`src/rtl/sp_dist_ram_pkg.sv`:
```
// Shared constants, types and address-split helpers for the 256x8
// distributed RAM and its 64x8 banks.
package sp_dist_ram_pkg;

   localparam int DATA_WIDTH      = 8;
   localparam int ADDR_WIDTH      = 8;
   localparam int BANK_ADDR_WIDTH = 6;
   localparam int NUM_BANKS       = 4;
   localparam int BANK_SEL_WIDTH  = ADDR_WIDTH - BANK_ADDR_WIDTH;
   localparam int BANK_DEPTH      = 2 ** BANK_ADDR_WIDTH;

   typedef logic [DATA_WIDTH-1:0]      data_t;
   typedef logic [ADDR_WIDTH-1:0]      addr_t;
   typedef logic [BANK_SEL_WIDTH-1:0]  bank_sel_t;
   typedef logic [BANK_ADDR_WIDTH-1:0] offset_t;

   // Upper address bits pick one of the four banks.
   function automatic bank_sel_t bank_of(input addr_t addr);
      return bank_sel_t'(addr >> BANK_ADDR_WIDTH);
   endfunction

   // Lower address bits address a word inside the selected bank.
   function automatic offset_t offset_of(input addr_t addr);
      return offset_t'(addr);
   endfunction

endpackage : sp_dist_ram_pkg

```
`src/rtl/sp_dist_ram_256x8_async_rd_bank.sv`:
```
// 64x8 LUT RAM bank: synchronous write on rising clk_in, combinational read.
// The array starts at all zeros through its declaration initialiser, so the
// contents are defined from configuration without needing any reset path.
module dist_ram_bank_64x8
   import sp_dist_ram_pkg::*;
(
   input  logic                       clk_in,
   input  logic                       we,
   input  logic [BANK_ADDR_WIDTH-1:0] addr,
   input  logic [DATA_WIDTH-1:0]      din,
   output logic [DATA_WIDTH-1:0]      dout
);

   // Storage array; no reset so the tools keep it in LUT RAM.
   data_t mem_q [BANK_DEPTH] = '{default: '0};

   // Commit the write word at the rising edge when this bank is enabled.
   always_ff @(posedge clk_in) begin
      if (we) begin
         mem_q[addr] <= din;
      end
   end

   // Asynchronous read: a freshly written word shows up right after its edge.
   always_comb begin
      dout = mem_q[addr];
   end

endmodule : dist_ram_bank_64x8

```
`src/rtl/sp_dist_ram_256x8_async_rd.sv`:
```
// 256x8 single-port distributed RAM built from four 64x8 banks.
// The top decodes the bank from address_in[7:6], gates writes and the read
// data with the asynchronous active-low reset, and muxes the bank outputs.
module sp_dist_ram_256x8_async_rd
   import sp_dist_ram_pkg::*;
(
   input  logic                  clk_in,
   input  logic                  rst_n_in,
   input  logic                  write_en,
   input  logic [ADDR_WIDTH-1:0] address_in,
   input  logic [DATA_WIDTH-1:0] data_in,
   output logic [DATA_WIDTH-1:0] data_out
);

   bank_sel_t            bank_sel;
   offset_t              bank_offset;
   logic [NUM_BANKS-1:0] bank_we;
   data_t                bank_dout [NUM_BANKS];
   data_t                mux_dout;
   logic                 write_ok;

   // Split the address into bank select and in-bank offset; writes are only
   // allowed while reset is released, so a reset falling before an edge
   // cancels that edge's write.
   always_comb begin
      bank_sel    = bank_of(address_in);
      bank_offset = offset_of(address_in);
      write_ok    = write_en & rst_n_in;
   end

   genvar gi;
   generate
      for (gi = 0; gi < NUM_BANKS; gi++) begin : g_bank
         // Only the addressed bank sees an active write enable.
         assign bank_we[gi] = write_ok & (bank_sel == bank_sel_t'(gi));

         dist_ram_bank_64x8 u_bank (
            .clk_in (clk_in),
            .we     (bank_we[gi]),
            .addr   (bank_offset),
            .din    (data_in),
            .dout   (bank_dout[gi])
         );
      end
   endgenerate

   // 4:1 read mux, forced to zero combinationally while reset is held low.
   always_comb begin
      mux_dout = bank_dout[bank_sel];
      data_out = rst_n_in ? mux_dout : '0;
   end

endmodule : sp_dist_ram_256x8_async_rd

```
`config.mk`:
```
export PLATFORM = ihp-sg13g2
export DESIGN_NAME = sp_dist_ram_256x8_async_rd
export DESIGN_NICKNAME = d
export VERILOG_FILES = /design/src/rtl/sp_dist_ram_pkg.sv /design/src/rtl/sp_dist_ram_256x8_async_rd_bank.sv /design/src/rtl/sp_dist_ram_256x8_async_rd.sv
export SDC_FILE = /design/constraint.sdc
export NUM_CORES = 2
export LEC_CHECK = 0
export BUFFER_PORTS_ARGS = -buffer_cell sg13g2_buf_2
export CORE_MARGIN = 20
export CORE_UTILIZATION = 50
export CTS_CLUSTER_DIAMETER = 40
export DETAILED_ROUTE_END_ITERATION = 10
export PLACE_DENSITY = 0.74
export SYNTH_ARGS = -nofsm -noshare
export SYNTH_HDL_FRONTEND = slang
export SYNTH_HIERARCHICAL = 1
export SYNTH_SLANG_ARGS = --single-unit
```
`constraint.sdc`:
```
create_clock -name clk_in -period 2.35 [get_ports clk_in]
set_input_delay 0.235 -clock clk_in [delete_from_list [all_inputs] [get_ports clk_in]]
set_output_delay 0.235 -clock clk_in [all_outputs]
set_load 0.02 [all_outputs]
```
`ihp-sg13g2_excerpts/config.mk`:
```
# Excerpt of ihp-sg13g2/config.mk
# The design's config.mk overrides what is set with ?=.
export DONT_USE_CELLS += \
sg13g2_lgcp_1 \
sg13g2_sighold \
sg13g2_slgcp_1 \
sg13g2_dfrbp_2
export MIN_ROUTING_LAYER    ?= Metal2
export MAX_ROUTING_LAYER    ?= Metal5
```
`ihp-sg13g2_excerpts/tech.lef`:
```
# Excerpt of ihp-sg13g2/lef/sg13g2_tech.lef
LAYER Metal2
  TYPE ROUTING ;
  DIRECTION VERTICAL ;
  PITCH 0.48 ;
  WIDTH 0.20 ;
END Metal2
LAYER Metal3
  TYPE ROUTING ;
  DIRECTION HORIZONTAL ;
  PITCH 0.42 ;
  WIDTH 0.20 ;
END Metal3
LAYER Metal4
  TYPE ROUTING ;
  DIRECTION VERTICAL ;
  PITCH 0.48 ;
  WIDTH 0.20 ;
END Metal4
LAYER Metal5
  TYPE ROUTING ;
  DIRECTION HORIZONTAL ;
  PITCH 0.42 ;
  WIDTH 0.20 ;
END Metal5
# Excerpt of ihp-sg13g2/lef/sg13g2_stdcell.lef
SITE CoreSite
  CLASS CORE ;
  SIZE 0.48 BY 3.78 ;
END CoreSite
```
`ihp-sg13g2_excerpts/setRC.tcl`:
```
# Excerpt of ihp-sg13g2/setRC.tcl
# kohm/um and pF/um, for estimates until the routed wires are extracted.
set_layer_rc -layer Metal2 -resistance 2.53519E-03 -capacitance 1.69121E-04
set_layer_rc -layer Metal3 -resistance 1.54329E-03 -capacitance 1.82832E-04
set_layer_rc -layer Metal4 -resistance 6.31424E-04 -capacitance 1.66454E-04
set_layer_rc -layer Metal5 -resistance 6.84051E-04 -capacitance 8.57431E-05
set_wire_rc -signal -resistance 2.07259E-03 -capacitance 1.73072E-04
set_wire_rc -clock -resistance 2.48603E-03 -capacitance 1.44812E-04
```
`ihp-sg13g2_excerpts/cells.lib`:
```
/* Parts of the Liberty data used for synthesis and timing (excerpt, values as in the source).
   Cells: for some kinds of gate, the type with the most instances after synthesis. Some cells of
   the worst setup path after layout are included. Some of that path's arcs have their delay table,
   with only the index points near the path's slews and loads. Where several tables fit an arc's
   edges, the slowest sets its delay; tables that set no delay on this path are left out. The other
   tables are samples, cut to their first index points. Other cells, attributes and tables are
   omitted. */
/* ihp-sg13g2/lib/sg13g2_stdcell_typ_1p20V_25C.lib */
library (sg13g2_stdcell_typ_1p20V_25C) {
  delay_model : table_lookup;
  capacitive_load_unit (1,pf);
  leakage_power_unit : "1pW";
  time_unit : "1ns";
  voltage_unit : "1V";
  nom_temperature : 25;
  nom_voltage : 1.2;
  operating_conditions (sg13g2_stdcell_typ_1p20V_25C) {
    process : 1;
    temperature : 25;
    voltage : 1.2;
  }
  lu_table_template (TIMING_DELAY_7x7ds1) {
    variable_1 : input_net_transition;
    variable_2 : total_output_net_capacitance;
  }
  power_lut_template (passive_POWER_7x1ds1) {
    variable_1 : input_transition_time;
  }
  cell (sg13g2_a22oi_1) {
    area : 10.8486;
    pin (Y) {
      direction : "output";
      function : "!((A1*A2)+(B1*B2))";
      timing () {
        related_pin : "A2";
        timing_sense : negative_unate;
        timing_type : combinational;
        when : "(A1 * B1)";
        cell_rise (TIMING_DELAY_7x7ds1) {
          index_1 ("0.0966, 0.174, 0.3294");
          index_2 ("0.001, 0.0234");
          values ( \
            "0.0914372, 0.225951", \
            "0.110246, 0.254308", \
            "0.135567, 0.304329" \
          );
        }
      }
    }
    pin (A1) {
      direction : "input";
      capacitance : 0.00310361;
    }
    pin (A2) {
      direction : "input";
      capacitance : 0.00309569;
    }
    pin (B1) {
      direction : "input";
      capacitance : 0.00303787;
    }
    pin (B2) {
      direction : "input";
      capacitance : 0.00301539;
    }
  }
  cell (sg13g2_and2_2) {
    area : 10.8864;
    pin (X) {
      direction : "output";
      function : "(A*B)";
      timing () {
        related_pin : "A";
        timing_sense : positive_unate;
        timing_type : combinational;
        cell_fall (TIMING_DELAY_7x7ds1) {
          index_1 ("0.0966, 0.174");
          index_2 ("0.001, 0.0468");
          values ( \
            "0.107872, 0.173003", \
            "0.134047, 0.201221" \
          );
        }
      }
    }
    pin (A) {
      direction : "input";
      capacitance : 0.00253864;
    }
    pin (B) {
      direction : "input";
      capacitance : 0.00255322;
    }
  }
  cell (sg13g2_buf_4) {
    area : 14.5152;
    cell_leakage_power : 337.354;
    pin (X) {
      direction : "output";
      function : "A";
      timing () {
        related_pin : "A";
        timing_sense : positive_unate;
        timing_type : combinational;
        cell_fall (TIMING_DELAY_7x7ds1) {
          index_1 ("0.0186, 0.0966, 0.174, 0.3294, 0.6408");
          index_2 ("0.001, 0.0936");
          values ( \
            "0.0624446, 0.126646", \
            "0.0998451, 0.165055", \
            "0.124525, 0.191821", \
            "0.159644, 0.231784", \
            "0.206049, 0.287523" \
          );
        }
      }
    }
    pin (A) {
      direction : "input";
      capacitance : 0.00370215;
    }
  }
  cell (sg13g2_dfrbpq_1) {
    area : 48.9888;
    cell_leakage_power : 510.516;
    pin (Q) {
      direction : "output";
      function : "IQ";
    }
    pin (CLK) {
      direction : "input";
      capacitance : 0.00276968;
      internal_power () {
        rise_power (passive_POWER_7x1ds1) {
          index_1 ("0.0186, 0.0966, 0.174");
          values ( \
            "0.0110468, 0.0106605, 0.0106869" \
          );
        }
      }
    }
    pin (D) {
      direction : "input";
      capacitance : 0.00141962;
    }
    pin (RESET_B) {
      direction : "input";
      capacitance : 0.00508666;
    }
    ff (IQ,IQN) {
      clear : "RESET_B'";
      clocked_on : "CLK";
      next_state : "D";
    }
  }
  cell (sg13g2_mux2_1) {
    area : 18.144;
    cell_leakage_power : 246.339;
    pin (X) {
      direction : "output";
      function : "(!S*A0)+(S*A1)";
    }
    pin (A0) {
      direction : "input";
      capacitance : 0.00278055;
    }
    pin (A1) {
      direction : "input";
      capacitance : 0.00288461;
    }
    pin (S) {
      direction : "input";
      capacitance : 0.00505031;
    }
  }
  cell (sg13g2_mux4_1) {
    area : 38.1024;
    pin (X) {
      direction : "output";
      function : "(A0*(!S0*!S1))+(A1*(S0*!S1))+(A2*(!S0*S1))+(A3*(S0*S1))";
      timing () {
        related_pin : "A2";
        timing_sense : positive_unate;
        timing_type : combinational;
        cell_fall (TIMING_DELAY_7x7ds1) {
          index_1 ("0.0186, 0.0966");
          index_2 ("0.001, 0.0234");
          values ( \
            "0.169884, 0.250933", \
            "0.201829, 0.282889" \
          );
        }
      }
    }
    pin (A0) {
      direction : "input";
      capacitance : 0.0027824;
    }
    pin (A1) {
      direction : "input";
      capacitance : 0.00275974;
    }
    pin (A2) {
      direction : "input";
      capacitance : 0.00278105;
    }
    pin (A3) {
      direction : "input";
      capacitance : 0.00284281;
    }
    pin (S0) {
      direction : "input";
      capacitance : 0.00824878;
    }
    pin (S1) {
      direction : "input";
      capacitance : 0.00501805;
    }
  }
  cell (sg13g2_nand4_1) {
    area : 10.8864;
    pin (Y) {
      direction : "output";
      function : "!(A*B*C*D)";
      timing () {
        related_pin : "A";
        timing_sense : negative_unate;
        timing_type : combinational;
        cell_fall (TIMING_DELAY_7x7ds1) {
          index_1 ("0.0966, 0.174, 0.3294, 0.6408");
          index_2 ("0.039, 0.0648, 0.108");
          values ( \
            "0.392465, 0.595222, 0.934148", \
            "0.426483, 0.629321, 0.968394", \
            "0.492718, 0.69756, 1.03638", \
            "0.607765, 0.829731, 1.17673" \
          );
        }
      }
    }
    pin (A) {
      direction : "input";
      capacitance : 0.00287103;
    }
    pin (B) {
      direction : "input";
      capacitance : 0.00301034;
    }
    pin (C) {
      direction : "input";
      capacitance : 0.00302907;
    }
    pin (D) {
      direction : "input";
      capacitance : 0.00299934;
    }
  }
  cell (sg13g2_nor2_1) {
    area : 7.2576;
    cell_leakage_power : 82.9235;
    pin (Y) {
      direction : "output";
      function : "!(A+B)";
    }
    pin (A) {
      direction : "input";
      capacitance : 0.00304068;
    }
    pin (B) {
      direction : "input";
      capacitance : 0.00291906;
    }
  }
}
```
; After elaboration in Yosys (flattened, before gate mapping)
; Memories as Yosys holds them, arrays and structs flattened.
; Cells that the tools add are included.
[word_totals]
reg_bits = 0
ram_bits = 2048
inputBits = 19
wordCells = 27
mem_count = 4
[mem_list]
columns = memory, depth, width, read_ports, rd_ports_with_merged_regs, wr, line
row1 = g_bank[0].u_bank.mem_q, 64, 8, 1, 0, 1, sp_dist_ram_256x8_async_rd_bank.sv:15  ; data_t mem_q [BANK_DEPTH] = '{default: '0};
row2 = g_bank[1].u_bank.mem_q, 64, 8, 1, 0, 1, sp_dist_ram_256x8_async_rd_bank.sv:15
row3 = g_bank[2].u_bank.mem_q, 64, 8, 1, 0, 1, sp_dist_ram_256x8_async_rd_bank.sv:15
row4 = g_bank[3].u_bank.mem_q, 64, 8, 1, 0, 1, sp_dist_ram_256x8_async_rd_bank.sv:15
[op_classes]
n_lt_le_gt_ge = 1
eq_ne = 3
muxes = 12
n_bitwise = 6
reduce_logical = 1
[op_table]
columns = op, count
row1 = $mux 8, 3
row2 = $bmux 8 s2, 1
row3 = $mux 1, 8
row4 = $and 1x1->1, 5
row5 = $eq 2x2->1 const B, 2
row6 = $ge 3x3->1 const B, 1
row7 = $not 2->3, 1
row8 = $eq 2x1->1 const B, 1
row9 = $logic_not 2->1, 1

; Logic depth before layout (Yosys ltp)
[depth]
word_depth = 5
ltp_mapped = 12

; Cells and area by module
; The synthesis kept the hierarchy.
[modules_own_cells]
columns = mod, n_inst, cells_per_inst, area_per_inst_um2
row1 = dist_ram_bank_64x8, 4, 1817, 44849.0
row2 = sp_dist_ram_256x8_async_rd, 1, 26, 500.8

; Worst setup path before layout
; Ideal clock, no wire load.
[synth_timing]
path_type = in2out
start = input port address_in[2]
end = output port data_out[4]
arrival_ps = 1412
required_ps = 2115
path_slack_ps = 703
stages = 10
path_cell_list = buf_16 -> buf_16 -> buf_16 -> buf_16 -> mux4_1 -> a221oi_1 -> o21ai_1 -> or4_1 -> mux4_1 -> and2_1
[synth_lines]
columns = element, line
row1 = start: declaration, sp_dist_ram_256x8_async_rd.sv:10  ; input logic [ADDR_WIDTH-1:0] address_in,
row2 = end: declaration, sp_dist_ram_256x8_async_rd.sv:12  ; output logic [DATA_WIDTH-1:0] data_out

; The excerpt's cells in the synthesized netlist
[synth_cells_by_type]
columns = lib_cell, count, total_area_um2
row1 = mux2_1, 2376, 43110.1
row2 = dfrbpq_1, 2048, 100329.1
row3 = buf_4, 349, 5065.8
row4 = nor2_1, 346, 2511.1
row5 = a22oi_1, 316, 3428.2
row6 = mux4_1, 196, 7468.1
row7 = nand4_1, 16, 174.2
row8 = other types (26), 1647, 17810.2
row9 = total, 7294, 179896.7

; Slew, load and delay along the final worst setup path
; With extracted wires. A load is pins plus wire; the timer also models wire resistance, so a delay can differ from the table's value at that load.
[layout_launch]
path_type = in2out
input_arrival_ns = 0.2350
[layout_path_arcs]
columns = lib_cell, pins, edge_in_out, wire_delay_in_ns, input_slew_ns, load_cap_pF, cell_delay_ns, out_arrival_ns
row1 = buf_4, A->X, rise->rise, 0.0000, 0.0001, 0.1039, 0.1376, 0.3727
row2 = buf_16, A->X, rise->rise, 0.0106, 0.1169, 0.0726, 0.1131, 0.4965
row3 = buf_1, A->X, rise->rise, 0.0049, 0.0356, 0.0068, 0.0739, 0.5753
row4 = nor2b_1, A->Y, rise->fall, 0.0000, 0.0370, 0.0155, 0.0642, 0.6396
row5 = buf_8, A->X, fall->fall, 0.0001, 0.0595, 0.0436, 0.0970, 0.7367
row6 = buf_4, A->X, fall->fall, 0.0021, 0.0321, 0.0441, 0.0983, 0.8371
row7 = buf_1, A->X, fall->fall, 0.0012, 0.0473, 0.0360, 0.1478, 0.9861
row8 = a22oi_1, A2->Y, fall->rise, 0.0018, 0.1170, 0.0047, 0.1188, 1.1066
row9 = nor2_1, B->Y, rise->fall, 0.0000, 0.0878, 0.0056, 0.0558, 1.1624
row10 = o21ai_1, A1->Y, fall->rise, 0.0001, 0.0364, 0.0237, 0.2328, 1.3953
row11 = nand4_1, A->Y, rise->fall, 0.0007, 0.2586, 0.0503, 0.5500, 1.9460
row12 = buf_4, A->X, fall->fall, 0.0034, 0.5717, 0.0037, 0.1981, 2.1474
row13 = mux4_1, A2->X, fall->fall, 0.0000, 0.0434, 0.0212, 0.2528, 2.4002
row14 = and2_2, A->X, fall->fall, 0.0007, 0.1044, 0.0118, 0.1259, 2.5268
row15 = buf_8, A->X, fall->fall, 0.0001, 0.0345, 0.0232, 0.0784, 2.6053
[layout_path_end]
arrival_ns = 2.6057
required_ns = 2.1150
path_slack_ns = -0.4907

==> flow_summary.ini <==
[die]
fp-row-count = 157
tap_cells = 0
die_w_um = 640
core-area_sq_mm = 0.356
die_y_um = 640
boundaryPins = 27
start_util_pct = 50.6
die_area_sq_mm = 0.409

[global_route]
antenna_found_initial = 8
grt_max_degree = 17
grt_pass1_vias = 71200
grt_pass1_wl_mm = 578
grt_usage_pct = 12.1
overflow = 0

[cells_and_area]
drive_gt1_share_pct = 14.5
final_common_cell = mux2_1
finalNetCount = 10500
final_cell_mix = 2373 x mux2_1, 2048 x tiehi, 2041 x dfrbpq_1, 790 x buf_1, 574 x buf_16
fin_util_pct = 64.3
largest_reg_flops = 2048
regMostFlops = g_bank.u_bank/mem_q
top_regs = g_bank.u_bank/mem_q: 2048 flops
design_area_sq_mm = 0.229
synthToLayoutAreaGrowth_pct = 27.1
stdcell_count = 10900

[placement]
place.gp.congestion = 0.512
dp_hpwl_mm = 290
dp_cells = 10000
io_buffers = 26
placed_area_sq_mm = 0.200

[synth]
synthDistinctLibCells = 33
synth_top_area_share_pct = 55.8
synthTopCellsByArea = dfrbpq_1 56%, mux2_1 24%, mux4_1 4.2%
syn_area_sq_mm = 0.180
yosysWarnings = 7
syn_area_per_cell_sq_um = 24.7
yosys_register_bits = 2048
synth-seq-area-share_pct = 55.8
netlist_instances = 7294
yosysTopAreaCell = dfrbpq_1

[setup_path]
rrSetupSlack_ns = 1.81
crit_fanout = 8
cp_data_required_time_ns = 2.12
crit_path_end_kind = primary output
critPathArrivalTime_ns = 2.61
critical_path_class = in -> out
crit_path_start_kind = input port

[sta]
clock_skew_ns = 0
fin_ws_ns = -0.491
min_period_ns = 2.84
fin_crit_sh_pct = 121
setup_violations = 8
whs_ns = 0.129
slew_viol_final = 0
hold_violations = 0
fmax_ghz = 0.352
grt_setup_unrepaired = true
drv_fanout = 2
tightest_slew_ns = 0.659
max_slew_margin_pct = 73.7

[clocking]
clock-root-buffer = buf_16
clock_latency_ns = 0.46
cts_num_sinks = 2048
clock_path_buffers = 4
cts_tree = done
cts_buffers = 478
ctsHtreeMaxLevel = 6
clk_pin_slew_ns = 0.02

[routing]
drcViolationCount = 0
firstDrtPassIters = 5
ant_nets = 0
top_layer = Metal5
wl_mm = 395
vias = 67200
viasPerCell = 6.19
drtIter0Drc = 3936
wl_per_cell_um = 36.4
route.metal3.wl_mm = 176
wl_metal2_mm = 202
wl_metal4_mm = 16.0

[power]
powerDensity_mw_per_mm2 = 453
leakagePower_nw = 9950
ir_worst_vdd_uv = 15200

[flow_run]
maxCapViolations = 0

[outcome]
outcome = finished, violations left
violations = fanout limit, setup timing

[hold_path]
hp-class = in -> reg
## power breakdown
group          total, mW  internal [mW]  switching, mW
logic               4.19           1.89           2.30
clock network       50.4           36.1           14.3
registers           48.9           48.5          0.336
total                104           86.6           16.9
## area by class of cell
type	instances	area (sq um)
multi-input cells	4350	67800
clock inverters	206	1520
tie cells	2048	14900
fillers	15500	127000
diodes	3	16.3
flip-flops and latches	2048	100000
repair buffers	1567	17700
inverters	25	145
clock buffers	615	26300
## cell usage after synthesis
cell type / number
tiehi: 4
buf_8: 80
nor2b_1: 28
mux4_1: 196
and2_1: 88
inv_1: 21
a21oi_1: 144
nand2b_1: 80
nor2b_2: 4
buf_2: 161
a22oi_1: 316
nor2_2: 8
and3_1: 12
nand2_1: 109
nand3_1: 97
nor3_1: 6
a221oi_1: 156
nor3_2: 8
dfrbpq_1: 2048
a21o_1: 28
nand3b_1: 4
inv_2: 4
or2_1: 40
or4_1: 16
and4_1: 8
buf_1: 244
o21ai_1: 256
nor2_1: 346
buf_4: 349
nand4_1: 16
mux2_1: 2376
nand2_2: 8
buf_16: 33
## layer usage
metal | track usage (%) | vias up
Metal4 | 0.575 | 64
Metal2 | 28.8 | 32100
Metal1 | - | 33100
Metal5 | 0.0246 | -
Metal3 | 19.9 | 1988
## cell families after synthesis
group	share of synthesized area, %
AOI/OAI and AO/OA	5.38
buffers and inverters	6.57
DFF	55.8
muxes	28.1
other	0.0161
and+or+nand+nor	4.15
## timing repair
action / 4_1_cts / 5_1_grt
gates resized for setup: 83 / 16
setup buffers: 16 / 6
pin swaps: 51 / 25
endpoints found under the setup margin: 8 / 8
hold endpoints to repair: 5 / 0
hold buffers: 2 / 0
## worst max-delay path, cell delays in order
cell and delay (ns):
buf_4 0.14, buf_16 0.11, buf_1 0.07, nor2b_1 0.06, buf_8 0.10, buf_4 0.10, buf_1 0.15, a22oi_1 0.12
nor2_1 0.06, o21ai_1 0.23, nand4_1 0.55, buf_4 0.20, mux4_1 0.25, and2_2 0.13, buf_8 0.08
## stage by stage
step | setup TNS, ns | setup slack (ns) | total power [mW]
finish | -2.56 | -0.491 | 104
global route | -3.63 | -0.647 | 105
CTS | -2.74 | -0.541 | 103
detailed placement | -4.81 | -0.665 | 53.2
global placement | -4.69 | -0.747 | 53.1
floorplan | 0 | 0.703 | 51.8
## final timing paths
kind	start	to	cells after the start
setup / recovery	address_in[2]	data_out[7]	15
hold reg to reg	g_bank[1].u_bank/mem_q[4][5]$_DFFE_PP_	g_bank[1].u_bank/mem_q[4][5]$_DFFE_PP_	1
hold / removal	data_in[7]	g_bank[0].u_bank/mem_q[5][7]$_DFFE_PP_	3
setup reg to reg	g_bank[1].u_bank/mem_q[46][1]$_DFFE_PP_	g_bank[1].u_bank/mem_q[46][1]$_DFFE_PP_	3
No activity file was read; power rests on OpenSTA's default activity.
